[src/rtl/instruction_sequencer.sv]
// instruction_sequencer
//   Multi-cycle control sequencer: fetches a 32-bit instruction into the
//   instruction register, then steps it through decode, execute, memory and
//   writeback while producing the register-file, ALU and data-memory strobes.
//   Owns the program counter, the retired-instruction counter and a
//   memory-ready watchdog.
//
// Ports
//   Clock, Reset_N       : clock, asynchronous active-low reset
//   Start                : begin execution (sampled in IDLE only)
//   IMem_*               : instruction fetch handshake (Req/Ready), address, data
//   Instruction_Reg      : latched instruction, feeds the decoder
//   Reg_Read_En, ALU_En  : one-cycle strobes in DECODE / EXECUTE
//   DMem_Req/Write/Ready : data memory handshake, Write = 1 for store
//   Reg_Write_En/Sel     : writeback strobe and source (0 = ALU, 1 = memory)
//   Busy, Halted, Error  : status decoded from state
//   Instr_Count          : retired-instruction count, wraps at 2^16
module instruction_sequencer #(
  parameter logic [31:0] RESET_PC    = 32'h0000_0000,
  parameter int unsigned PC_STEP     = 4,
  parameter int unsigned MEM_TIMEOUT = 255
) (
  input  logic        Clock,
  input  logic        Reset_N,
  input  logic        Start,
  output logic [31:0] IMem_Addr,
  output logic        IMem_Req,
  input  logic        IMem_Ready,
  input  logic [31:0] IMem_Data,
  output logic [31:0] Instruction_Reg,
  output logic        Reg_Read_En,
  output logic        ALU_En,
  output logic        DMem_Req,
  output logic        DMem_Write,
  input  logic        DMem_Ready,
  output logic        Reg_Write_En,
  output logic        Reg_Write_Sel,
  output logic        Busy,
  output logic        Halted,
  output logic        Error,
  output logic [15:0] Instr_Count
);

  typedef enum logic [2:0] {
    S_IDLE, S_FETCH, S_DECODE, S_EXECUTE, S_MEMORY, S_WRITEBACK, S_HALT, S_ERROR
  } state_e;

  localparam logic [5:0]  OP_RTYPE = 6'b000000;
  localparam logic [5:0]  OP_LOAD  = 6'b100010;
  localparam logic [5:0]  OP_STORE = 6'b100011;
  localparam logic [5:0]  OP_JUMP  = 6'b000010;
  localparam logic [5:0]  OP_HALT  = 6'b111111;
  localparam logic [31:0] PC_INC   = 32'(PC_STEP);
  // Last tolerated ready-low count; a further low cycle at this count times out.
  localparam logic [7:0]  WAIT_LAST = 8'(MEM_TIMEOUT - 1);

  state_e      state_q, state_d;
  logic [31:0] pc_q, pc_d;
  logic [31:0] ir_q, ir_d;
  logic [15:0] cnt_q, cnt_d;
  logic [7:0]  wait_q, wait_d;
  logic        sel_q, sel_d;
  logic [5:0]  opcode;

  assign opcode = ir_q[5:0];

  always_comb begin
    state_d = state_q;
    pc_d    = pc_q;
    ir_d    = ir_q;
    cnt_d   = cnt_q;
    wait_d  = wait_q;
    sel_d   = sel_q;
    case (state_q)
      S_IDLE: begin
        if (Start) begin
          state_d = S_FETCH;
          wait_d  = '0;
        end
      end
      S_FETCH: begin
        // Ready is tested first so it wins over an expiring watchdog.
        if (IMem_Ready) begin
          ir_d    = IMem_Data;
          state_d = S_DECODE;
        end else if (wait_q == WAIT_LAST) begin
          state_d = S_ERROR;
        end else begin
          wait_d = wait_q + 8'd1;
        end
      end
      S_DECODE: begin
        case (opcode)
          OP_RTYPE, OP_LOAD, OP_STORE: state_d = S_EXECUTE;
          OP_JUMP: begin
            pc_d    = {4'b0000, ir_q[31:6], 2'b00};
            cnt_d   = cnt_q + 16'd1;
            wait_d  = '0;
            state_d = S_FETCH;
          end
          OP_HALT: begin
            cnt_d   = cnt_q + 16'd1;
            state_d = S_HALT;
          end
          default: state_d = S_ERROR;
        endcase
      end
      S_EXECUTE: begin
        if (opcode == OP_RTYPE) begin
          sel_d   = 1'b0;
          state_d = S_WRITEBACK;
        end else begin
          wait_d  = '0;
          state_d = S_MEMORY;
        end
      end
      S_MEMORY: begin
        if (DMem_Ready) begin
          if (opcode == OP_STORE) begin
            pc_d    = pc_q + PC_INC;
            cnt_d   = cnt_q + 16'd1;
            wait_d  = '0;
            state_d = S_FETCH;
          end else begin
            sel_d   = 1'b1;
            state_d = S_WRITEBACK;
          end
        end else if (wait_q == WAIT_LAST) begin
          state_d = S_ERROR;
        end else begin
          wait_d = wait_q + 8'd1;
        end
      end
      S_WRITEBACK: begin
        pc_d    = pc_q + PC_INC;
        cnt_d   = cnt_q + 16'd1;
        wait_d  = '0;
        state_d = S_FETCH;
      end
      S_HALT:  state_d = S_HALT;
      S_ERROR: state_d = S_ERROR;
      default: state_d = S_ERROR;
    endcase
  end

  always_ff @(posedge Clock or negedge Reset_N) begin
    if (!Reset_N) begin
      state_q <= S_IDLE;
      pc_q    <= RESET_PC;
      ir_q    <= '0;
      cnt_q   <= '0;
      wait_q  <= '0;
      sel_q   <= 1'b0;
    end else begin
      state_q <= state_d;
      pc_q    <= pc_d;
      ir_q    <= ir_d;
      cnt_q   <= cnt_d;
      wait_q  <= wait_d;
      sel_q   <= sel_d;
    end
  end

  // All outputs come from registered state only.
  assign IMem_Addr       = pc_q;
  assign IMem_Req        = (state_q == S_FETCH);
  assign Instruction_Reg = ir_q;
  assign Reg_Read_En     = (state_q == S_DECODE);
  assign ALU_En          = (state_q == S_EXECUTE);
  assign DMem_Req        = (state_q == S_MEMORY);
  assign DMem_Write      = (state_q == S_MEMORY) && (opcode == OP_STORE);
  assign Reg_Write_En    = (state_q == S_WRITEBACK);
  assign Reg_Write_Sel   = sel_q;
  assign Busy            = (state_q != S_IDLE) && (state_q != S_HALT) && (state_q != S_ERROR);
  assign Halted          = (state_q == S_HALT);
  assign Error           = (state_q == S_ERROR);
  assign Instr_Count     = cnt_q;

endmodule

[config.mk]
export PLATFORM = ihp-sg13g2
export DESIGN_NAME = instruction_sequencer
export DESIGN_NICKNAME = d
export VERILOG_FILES = /design/src/rtl/instruction_sequencer.sv
export SDC_FILE = /design/constraint.sdc
export NUM_CORES = 1
export LEC_CHECK = 0
export BUFFER_PORTS_ARGS = -buffer_cell sg13g2_buf_2
export CAP_MARGIN = 10
export CELL_PAD_IN_SITES_DETAIL_PLACEMENT = 0
export CELL_PAD_IN_SITES_GLOBAL_PLACEMENT = 1
export CORE_ASPECT_RATIO = 0.75
export CORE_MARGIN = 17
export CORE_UTILIZATION = 43
export DETAILED_ROUTE_END_ITERATION = 10
export PLACE_DENSITY_LB_ADDON = 0.1
export SYNTH_ARGS = -nofsm -noshare
export SYNTH_HDL_FRONTEND = slang
export SYNTH_SLANG_ARGS = --single-unit
[constraint.sdc]
create_clock -name Clock -period 1.5 [get_ports Clock]
set_clock_uncertainty 0.2 [all_clocks]
set_input_delay 0.075 -clock Clock [delete_from_list [all_inputs] [get_ports Clock]]
set_output_delay 0.075 -clock Clock [all_outputs]
set_load 0.1 [all_outputs]
==> results of run 1 <==
## metrics by stage
stage	std cells	hold slack [ns]	utilization	instance area (µm²)	setup slack (ns)
global placement	712	0.0667	0.531	10600	0.0355
floorplan	529	-0.0280	-	9080	-0.0387
finish	803	0.0802	0.622	12500	0.0632
detailed placement	713	0.0692	0.532	10700	0.000470
CTS	781	0.0802	0.605	12100	0.00265
global route	803	0.0929	0.622	12500	-0.0680
## flip-flops by register name (all words and copies together), names as in the netlist
register	cells
IMem_Addr	30
Instr_Count	16
Instruction_Reg	32
Reg_Write_Sel	1
state_q	3
wait_q	8
## cells by family (layout without fill, tap and decap cells)
family	after synthesis	count (layout)	synth area share
buffers and inverters	78	352	0.0688
flip-flops	90	90	0.495
other	1	2	0.000815
XOR/XNOR	16	16	0.0261
AND/OR/NAND/NOR	199	199	0.215
AO/OA/AOI/OAI	111	111	0.127
multiplexers	33	33	0.0672
## where the power goes
part | internal [W] | total (W) | switching, W
clock | 0.00167 | 0.00245 | 0.000771
sequential | 0.00469 | 0.00530 | 0.000614
combinational | 0.00212 | 0.00745 | 0.00533
total | 0.00848 | 0.0152 | 0.00672
## final cells by class
type | count | area [µm²] | area share
clock buffer | 26 | 815 | 0.0654
timing repair buffer | 280 | 2900 | 0.233
clock inverter | 6 | 32.7 | 0.00262
sequential | 90 | 4480 | 0.360
inverter | 40 | 223 | 0.0179
tie | 2 | 14.5 | 0.00116
multi-input combinational | 359 | 4000 | 0.321
## repair_timing
action | in CTS | in global routing
setup endpoints to repair | 3 | 66
resized for setup | 5 | 36
setup buffers | 0 | 22
endpoints found under the hold margin | 49 | 0
hold buffers | 36 | 0
pin swaps | 1 | 28
## worst min path at each step
| stage | to | slack [ns] |
|---|---|---|
| 4_1_cts | Instr_Count[4] | 0.08 |
| 6_report | Instr_Count[15] | 0.08 |
| 5_1_grt | Instr_Count[15] | 0.09 |
| 2_1_floorplan | IMem_Addr[16] | -0.03 |
| 3_5_place_dp | Instruction_Reg[24] | 0.07 |
| 3_3_place_gp | Instruction_Reg[17] | 0.07 |
## layer usage
| metal | vias up | track usage |
|---|---|---|
| Metal1 | 2486 | - |
| Metal4 | 0 | 0 |
| Metal2 | 2169 | 0.194 |
| Metal3 | 76 | 0.166 |
| Metal5 | - | 0 |
## cell usage after synthesis (8+ instances only)
library cell and instances:
dfrbpq_1 90, o21ai_1 42, inv_1 38, a22oi_1 33
mux2_1 33, nor2_1 32, nand3_1 25, nand4_1 25
nand2_1 23, a21oi_1 19, buf_1 17, nor3_1 16
and2_1 15, a21o_1 13, or2_1 13, buf_2 10
buf_4 9, xor2_1 9, and4_1 8, nand2b_1 8
## critical path, cell delays in order, from the launching register on
cell and delay, ns:
dfrbpq_2 0.18, nor3_2 0.19, nand3_1 0.11, buf_2 0.11, a221oi_1 0.20, and2_2 0.22, o21ai_1 0.11
==> impl_metrics.json, run 1 <==
{
  "drv_fanout": 1,
  "finalNetCount": 827,
  "cts_max_level": 4,
  "rsz0062_at_grt": "true",
  "cp_data_required_time_ns": 1.47,
  "fin_crit_ns": 1.44,
  "cellPowerDensity_nw_per_um2": 1220,
  "ys_seq_area_frac": 0.495,
  "synth_flop_cell": "dfrbpq_1",
  "reg2regPathDepth": 6,
  "synthTopCellsByArea": "dfrbpq_1, mux2_1, o21ai_1, a22oi_1, nand4_1",
  "cts-buffers-inserted": 17,
  "final_common_cell": "buf_2",
  "gp_congestion": 0.563,
  "area_growth_pct": 39.9,
  "drt-total-wl_um": 21200,
  "drc_errors": 0,
  "synth_top_area_frac": 0.495,
  "rr_startpoint": "Instruction_Reg[3]",
  "start_kind": "register",
  "grt_pass1_vias": 5075,
  "max_freq_ghz": 0.696,
  "tap_cells": 0,
  "worstSetupPathType": "register to register",
  "final_cell_mix": "buf_2, buf_1, dfrbpq_1, inv_1, o21ai_1",
  "yosys.area.top_type": "dfrbpq_1",
  "grt_overflow": 0,
  "status": "finished, violations left",
  "reg2reg_slack_ns": 0.06,
  "p_total_w": 0.0152,
  "hpwlAfterDp_um": 16300,
  "antenna_found_initial": 0,
  "coreArea_um2": 20000,
  "n_fill_cell": 1042,
  "arrival_ns": 1.40,
  "crit_end": "wait_q[1]",
  "cp-end-kind": "register",
  "portBuffers": 124,
  "hold_path.class": "register to register",
  "cts_sinks": 90,
  "route.metal3.wl_um": 10700,
  "grt_pass1_wl_um": 33200,
  "worstHoldPathCells": 1,
  "wl_per_cell_um": 26.4,
  "firstDrtPassIters": 4,
  "clkLatencyLatePin_ns": 0.30,
  "vias_per_cell": 5.89,
  "antenna_cells": 0,
  "die_h_um": 159,
  "yosysUniqueCellTypes": 36,
  "critPathMaxFanout": 7,
  "ir_worst_vdd_mv": 45.8,
  "drt-initial-drc-count": 283,
  "syn_inst": 528,
  "highest_layer": "Metal4",
  "die_w_um": 200,
  "clkTransAtPathRegs_ns": 0.03,
  "synth_area_per_cell_um2": 16.9,
  "synth_warnings": 1,
  "rr_endpoint": "wait_q[1]",
  "wl_metal2_um": 10000,
  "die_area_um2": 31800,
  "violations": "fanout limit",
  "num_vias": 4731,
  "maxCapViolCount": 0,
  "setup_tns_ns": 0,
  "worstMarginPinSlew_ns": 0.233,
  "cts-root-buf": "buf_8",
  "min_from": "Instr_Count[15]",
  "postRouteAntennaNets": 0,
  "finalHoldViolCount": 0,
  "tritoncts": "done",
  "power.leakage_nw": 567,
  "cp-startpoint": "Instruction_Reg[3]",
  "io_pins": 127,
  "dr_wl_metal4_um": 407,
  "clk_path_buf_depth": 2,
  "grt_max_degree": 17,
  "setup_viol": 0,
  "layout-drive-gt1-share": 0.318,
  "slew-limit-headroom": 0.907,
  "row_count": 32,
  "slew_violations": 0,
  "period_share": 0.958,
  "synth_seq_cells": 90,
  "grtUsageTotal": 0.0896,
  "synth_area_um2": 8910,
  "start_util": 0.445
}
(Power assumes the default switching activity.)
==> inputs of run 2 (changes only) <==
- ABC_AREA: default -> 1
- CORE_UTILIZATION: 43 -> 42
==> run 2 against run 1 <==
  * Critical path depth rose by 11
  * Combinational power fell by 98%
  * Setup slack got worse by 0.95 ns
  * The flow finishes with violations (fanout limit, setup timing)
  * Area after synthesis fell by 13%
  * Sequential power fell by 40%
  * Critical endpoint is now IMem_Addr[31]
  * Via count fell by 7.8%
  * Register-to-register slack got worse by 0.95 ns
  * Count of clock-buffer cells in the layout did not move
  * Worst hold slack got worse by 0.0011 ns
==> impl_metrics.json, run 2 <==
{
  "status": "finished, violations left",
  "violations": "fanout limit, setup timing",
  "rr_startpoint": "IMem_Addr[2]",
  "finalNetCount": 855,
  "final_common_cell": "buf_1",
  "worstMarginPinSlew_ns": 0.251,
  "critPathMaxStageDelay_ns": 0.19,
  "area_growth_pct": 65.0,
  "place_area_um2": 10200,
  "ys_seq_area_frac": 0.570,
  "slew-limit-headroom": 0.900,
  "drv_fanout": 1,
  "hold_slack_ns": 0.0791,
  "path_delay_family": "simple AND/OR/NAND/NOR gates",
  "cpMostUsedCell": "nor3_2",
  "drt-total-wl_um": 19900,
  "synth_warnings": 1,
  "layout-drive-gt1-share": 0.383,
  "final_util": 0.722,
  "netlist_top_cells_count": "dfrbpq_1, inv_1, nand2_1, nor2_1, o21ai_1",
  "die_h_um": 152,
  "arrival_ns": 2.37,
  "synth_area_um2": 7740,
  "fin_crit_ns": 2.39,
  "coreArea_um2": 17700,
  "syn_inst": 445,
  "ir_worst_vdd_mv": 12.0,
  "tap_cells": 0,
  "power.leakage_nw": 420,
  "cp-startpoint": "IMem_Addr[2]",
  "finalHoldViolCount": 0,
  "route.metal3.wl_um": 8650,
  "num_vias": 4363,
  "setup_viol": 49,
  "placed_cells": 696,
  "postRouteAntennaNets": 0,
  "cp_data_required_time_ns": 1.48,
  "cellPowerDensity_nw_per_um2": 455,
  "die_area_um2": 28900,
  "largest_register_ffs": 32,
  "grtUsageTotal": 0.0923,
  "antenna_found_initial": 0,
  "cp.depth": 17,
  "reg2regPathDepth": 17,
  "p_total_w": 0.00581,
  "p_switching_w": 0.000857,
  "p_seq_frac": 0.549,
  "vias_per_cell": 5.25,
  "clk_path_buf_depth": 2,
  "final_cell_mix": "buf_1, buf_2, dfrbpq_1, inv_1, dlygate4sd3_1",
  "synth_seq_cells": 90,
  "crit_end": "IMem_Addr[31]",
  "slowest_stage": "dfrbpq_2",
  "antenna_cells": 0,
  "yosysMostFrequentCell": "dfrbpq_1",
  "rr_endpoint": "IMem_Addr[31]",
  "grt_pass1_wl_um": 31000,
  "p_clk_frac": 0.423,
  "slew_violations": 0,
  "synth_top_area_frac": 0.570,
  "cp-end-kind": "register",
  "critical_path.cell_chain": "nand2_2 -> nor3_2 -> nand4_1 -> nor3_2 -> nand4_1 -> nor3_2 -> nand3_1 -> nor3_2 -> nand3_1 -> nor3_2 -> nand3_1 -> buf_4 -> nor3_2 -> nand3_1 -> nand2_1 -> nand2_1 -> nor2b_2",
  "cts-root-buf": "buf_8",
  "rsz0062_at_grt": "true",
  "cts_sinks": 90,
  "row_count": 30,
  "synthTopCellsByArea": "dfrbpq_1, mux2_1, nand2_1, nor2_1, inv_1",
  "critPathMaxFanout": 5,
  "clkLatencyLatePin_ns": 0.30,
  "grt_overflow": 0,
  "path_buf_inv": 1,
  "start_util": 0.438,
  "p_int_w": 0.00495,
  "maxCapViolCount": 0,
  "firstDrtPassIters": 4,
  "yosysUniqueCellTypes": 27,
  "period_share": 1.59,
  "reg2reg_slack_ns": -0.89,
  "io_pins": 127,
  "hold_path.class": "register to register",
  "finalNonFillerCells": 831,
  "pwr-share-comb": 0.028,
  "grt_pass1_vias": 4698,
  "drc_errors": 0,
  "worstSetupPathType": "register to register",
  "cts-buffers-inserted": 17,
  "design_area_um2": 12800,
  "start_kind": "register",
  "synth_area_per_cell_um2": 17.4,
  "swShare": 0.148,
  "cts_max_level": 4,
  "synth_flop_cell": "dfrbpq_1",
  "wl_per_cell_um": 24.0,
  "dr_wl_metal4_um": 522,
  "wl_metal2_um": 10700,
  "clkTransAtPathRegs_ns": 0.03,
  "gp_congestion": 0.519,
  "tritoncts": "done",
  "die_w_um": 191,
  "hpwlAfterDp_um": 14000,
  "max_freq_ghz": 0.419,
  "yosys.area.top_type": "dfrbpq_1",
  "fin_ws_ns": -0.889,
  "drt-initial-drc-count": 196,
  "grt_max_degree": 17,
  "portBuffers": 124
}
run 2: changes by cell type in the layout (fill, tap and decap cells not counted), sizes merged, moves of 16 or more:
cell | before | now
nand2 | 25 | 44
inv | 46 | 62
nand4 | 25 | 6
buf | 270 | 360
run 2: stage by stage:
step	setup slack [ns]	TNS, ns
2_1_floorplan	-1.27	-33.89
3_3_place_gp	-0.796	-18.89
3_5_place_dp	-0.854	-19.61
4_1_cts	-0.844	-21.17
5_1_grt	-1.12	-25.92
6_report	-0.889	-19.41
run 2: repair_timing:
| item | CTS | global route |
|---|---|---|
| setup buffers | 102 | 48 |
| endpoints found under the setup margin | 83 | 76 |
| pin swaps | 36 | 32 |
| hold buffers | 36 | 0 |
| resized for setup | 47 | 74 |
| endpoints found under the hold margin | 40 | 0 |
run 2: cells by family (layout without fill, tap and decap cells):
logic type	count (synthesis)	after routing	share of synthesized area
flip-flops	90	90	0.570
AO/OA/AOI/OAI	73	73	0.0925
multiplexers	25	25	0.0586
AND/OR/NAND/NOR	157	157	0.173
XOR/XNOR	26	26	0.0488
buffers and inverters	73	458	0.0560
other	1	2	0.000938
run 2: layout make-up:
type	instances	area, µm²
fill	805	4920
sequential	90	4430
timing repair buffer	370	3830
multi-input combinational	281	3260
clock buffer	26	815
inverter	56	390
clock inverter	6	32.7
tie	2	14.5
run 2: worst min path at each step:
| stage | start | slack, ns | cells past startpoint | end |
|---|---|---|---|---|
| 2_1_floorplan | Reset_N | -0.03 | 0 | IMem_Addr[10] |
| 3_3_place_gp | IMem_Data[5] | 0.05 | 3 | Instruction_Reg[5] |
| 3_5_place_dp | IMem_Data[7] | 0.05 | 3 | Instruction_Reg[7] |
| 4_1_cts | Instr_Count[15] | 0.07 | 1 | Instr_Count[15] |
| 5_1_grt | IMem_Data[30] | 0.1 | 3 | Instruction_Reg[30] |
| 6_report | Instr_Count[15] | 0.08 | 1 | Instr_Count[15] |
run 2: layer usage:
layer / global-route usage / vias up / share of wire
Metal1: - / 2310 / -
Metal2: 0.229 / 1956 / 0.54
Metal3: 0.147 / 94 / 0.43
Metal4: 0.000758 / 3 / 0.026
Metal5: 0 / - / 0.0015
run 2: power by group through the flow:
stage / Clock, W / Combinational, W / Sequential (W)
2_1_floorplan: 0 / 0.0000286 / 0.00322
3_3_place_gp: 0 / 0.000102 / 0.00322
3_5_place_dp: 0 / 0.000104 / 0.00322
4_1_cts: 0.00249 / 0.000162 / 0.00319
5_1_grt: 0.00259 / 0.000177 / 0.00318
6_report: 0.00246 / 0.000166 / 0.00319
==> inputs of run 3 (changes only) <==
- CORE_UTILIZATION: 42 -> 35
==> run 3 against run 2 <==
  * The run still ends with fanout limit, setup timing unresolved
  * Die area rose by 16%
  * Worst hold slack improved by 0.0015 ns
  * First-iteration DRC count rose by 0.51%
  * Non-clock buffer count fell by 16
  * Critical path depth did not move
==> impl_metrics.json, run 3 (synthesized netlist as in run 2, its figures left out) <==
{
  "status": "finished, violations left",
  "violations": "fanout limit, setup timing",
  "reg2reg_slack_ns": -0.88,
  "start_kind": "register",
  "num_vias": 4151,
  "hold_slack_ns": 0.0806,
  "pre_cts_ws_ns": -0.857,
  "cellPowerDensity_nw_per_um2": 458,
  "coreArea_um2": 21400,
  "finalNetCount": 839,
  "grt_max_degree": 17,
  "fin_ws_ns": -0.881,
  "vias_per_cell": 5.10,
  "finalHoldViolCount": 0,
  "route.metal3.wl_um": 8810,
  "antenna_found_initial": 0,
  "rr_startpoint": "IMem_Addr[2]",
  "final_cell_mix": "buf_1, buf_2, dfrbpq_1, inv_1, dlygate4sd3_1",
  "slew_violations": 0,
  "critPathMaxStageDelay_ns": 0.18,
  "clkTransAtPathRegs_ns": 0.03,
  "die_h_um": 163,
  "final_util": 0.593,
  "gp_congestion": 0.517,
  "period_share": 1.59,
  "wl_per_cell_um": 23.7,
  "critical_path.cell_chain": "nand2_2 -> nor3_2 -> nand4_1 -> nor3_2 -> nand4_1 -> nor3_2 -> nand3_1 -> nor3_2 -> nand3_1 -> nor3_2 -> nand3_1 -> buf_4 -> nor3_2 -> buf_1 -> nand4_1 -> nand2_2 -> nor2b_2",
  "cts-buffers-inserted": 17,
  "slowest_stage": "dfrbpq_2",
  "clk_path_buf_depth": 2,
  "grtUsageTotal": 0.0794,
  "postRouteAntennaNets": 0,
  "drv_fanout": 1,
  "start_util": 0.362,
  "portBuffers": 124,
  "cp_data_required_time_ns": 1.49,
  "tap_cells": 0,
  "antenna_cells": 0,
  "reg2regPathDepth": 17,
  "worstMarginPinSlew_ns": 0.276,
  "layout-drive-gt1-share": 0.380,
  "min_from": "Instr_Count[15]",
  "clkLatencyLatePin_ns": 0.30,
  "area_growth_pct": 63.9,
  "path_buf_inv": 2,
  "hpwlAfterDp_um": 14400,
  "place_area_um2": 10300,
  "worstSetupPathType": "register to register",
  "arrival_ns": 2.37,
  "design_area_um2": 12700,
  "drt-total-wl_um": 19300,
  "largest_register_ffs": 32,
  "grt_overflow": 0,
  "io_pins": 127,
  "cts_sinks": 90,
  "setup_viol": 47,
  "dr_wl_metal4_um": 258,
  "power.leakage_nw": 643,
  "cpMostUsedCell": "nor3_2",
  "cts_max_level": 4,
  "rsz0062_at_grt": "true",
  "grt_pass1_wl_um": 30500,
  "tritoncts": "done",
  "row_count": 33,
  "path_delay_family": "simple AND/OR/NAND/NOR gates",
  "highest_layer": "Metal4",
  "slew-limit-headroom": 0.890,
  "hold_path.class": "register to register",
  "setup_tns_ns": -14.49,
  "drt-initial-drc-count": 197,
  "die_w_um": 206,
  "worstHoldPathCells": 1,
  "drc_errors": 0,
  "cp-end-kind": "register",
  "firstDrtPassIters": 4,
  "ir_worst_vdd_mv": 12.1,
  "critPathMaxFanout": 5,
  "maxCapViolCount": 0,
  "fin_crit_ns": 2.38,
  "rr_endpoint": "IMem_Addr[31]",
  "final_common_cell": "buf_1",
  "max_freq_ghz": 0.420,
  "wl_metal2_um": 10200,
  "die_area_um2": 33500,
  "cts-root-buf": "buf_8",
  "grt_pass1_vias": 4719,
  "whs_endpoint": "Instr_Count[15]"
}
-- run 3: cell count changes in the layout (fill, tap and decap cells not counted), moves of 2 or more --
cell | before | now
inv_2 | 14 | 16
buf_2 | 148 | 141
buf_1 | 162 | 155
buf_4 | 11 | 9
buf_16 | 21 | 25
buf_8 | 18 | 13
-- run 3: cell type report --
cell class                      count  area (µm²)
Tie cell                            2        14.5
Clock inverter                      6        32.7
Clock buffer                       25         807
Inverter                           56         388
Fill cell                        1180        8690
Timing Repair Buffer              354        3760
Sequential cell                    90        4430
Multi-Input combinational cell    281        3250
-- run 3: metal layers --
layer | up-vias | GRT usage
Metal1 | 2281 | -
Metal2 | 1814 | 0.194
Metal3 | 56 | 0.131
Metal4 | 0 | 0.000402
Metal5 | - | 0
-- run 3: repair_timing --
item,CTS,global route
setup endpoints to repair,74,83
setup buffers,91,33
pin swaps,37,36
endpoints found under the hold margin,47,0
hold buffers,36,0
resized for setup,52,59
-- run 3: worst max path at each step --
stage | from | endpoint | slack, ns | cells after the start
detailed placement | IMem_Addr[2] | IMem_Addr[30] | -0.86 | 17
global placement | IMem_Addr[2] | IMem_Addr[30] | -0.76 | 17
global route | IMem_Addr[2] | IMem_Addr[31] | -1.04 | 17
floorplan | IMem_Addr[2] | IMem_Addr[31] | -1.27 | 16
CTS | IMem_Addr[2] | IMem_Addr[31] | -0.84 | 17
finish | IMem_Addr[2] | IMem_Addr[31] | -0.88 | 17
-- run 3: power breakdown --
| part | switching, W | internal, W |
|---|---|---|
| Sequential | 0.000000816 | 0.00319 |
| Combinational | 0.0000760 | 0.0000924 |
| Clock | 0.000784 | 0.00167 |
-- run 3: worst register-to-register path, stage delays in order, from the launching register on --
cell and delay (ns):
dfrbpq_2 0.18, nand2_2 0.06, nor3_2 0.09, nand4_1 0.16
nor3_2 0.13, nand4_1 0.15, nor3_2 0.11, nand3_1 0.14
nor3_2 0.11, nand3_1 0.15, nor3_2 0.13, nand3_1 0.10
buf_4 0.10, nor3_2 0.15, buf_1 0.12, nand4_1 0.12
nand2_2 0.07, nor2b_2 0.03
-- run 3: through the flow --
stage / cells / power, W
2_1_floorplan: 446 / 0.00325
3_3_place_gp: 706 / 0.00332
3_5_place_dp: 706 / 0.00332
4_1_cts: 836 / 0.00584
5_1_grt: 814 / 0.00595
6_report: 814 / 0.00581
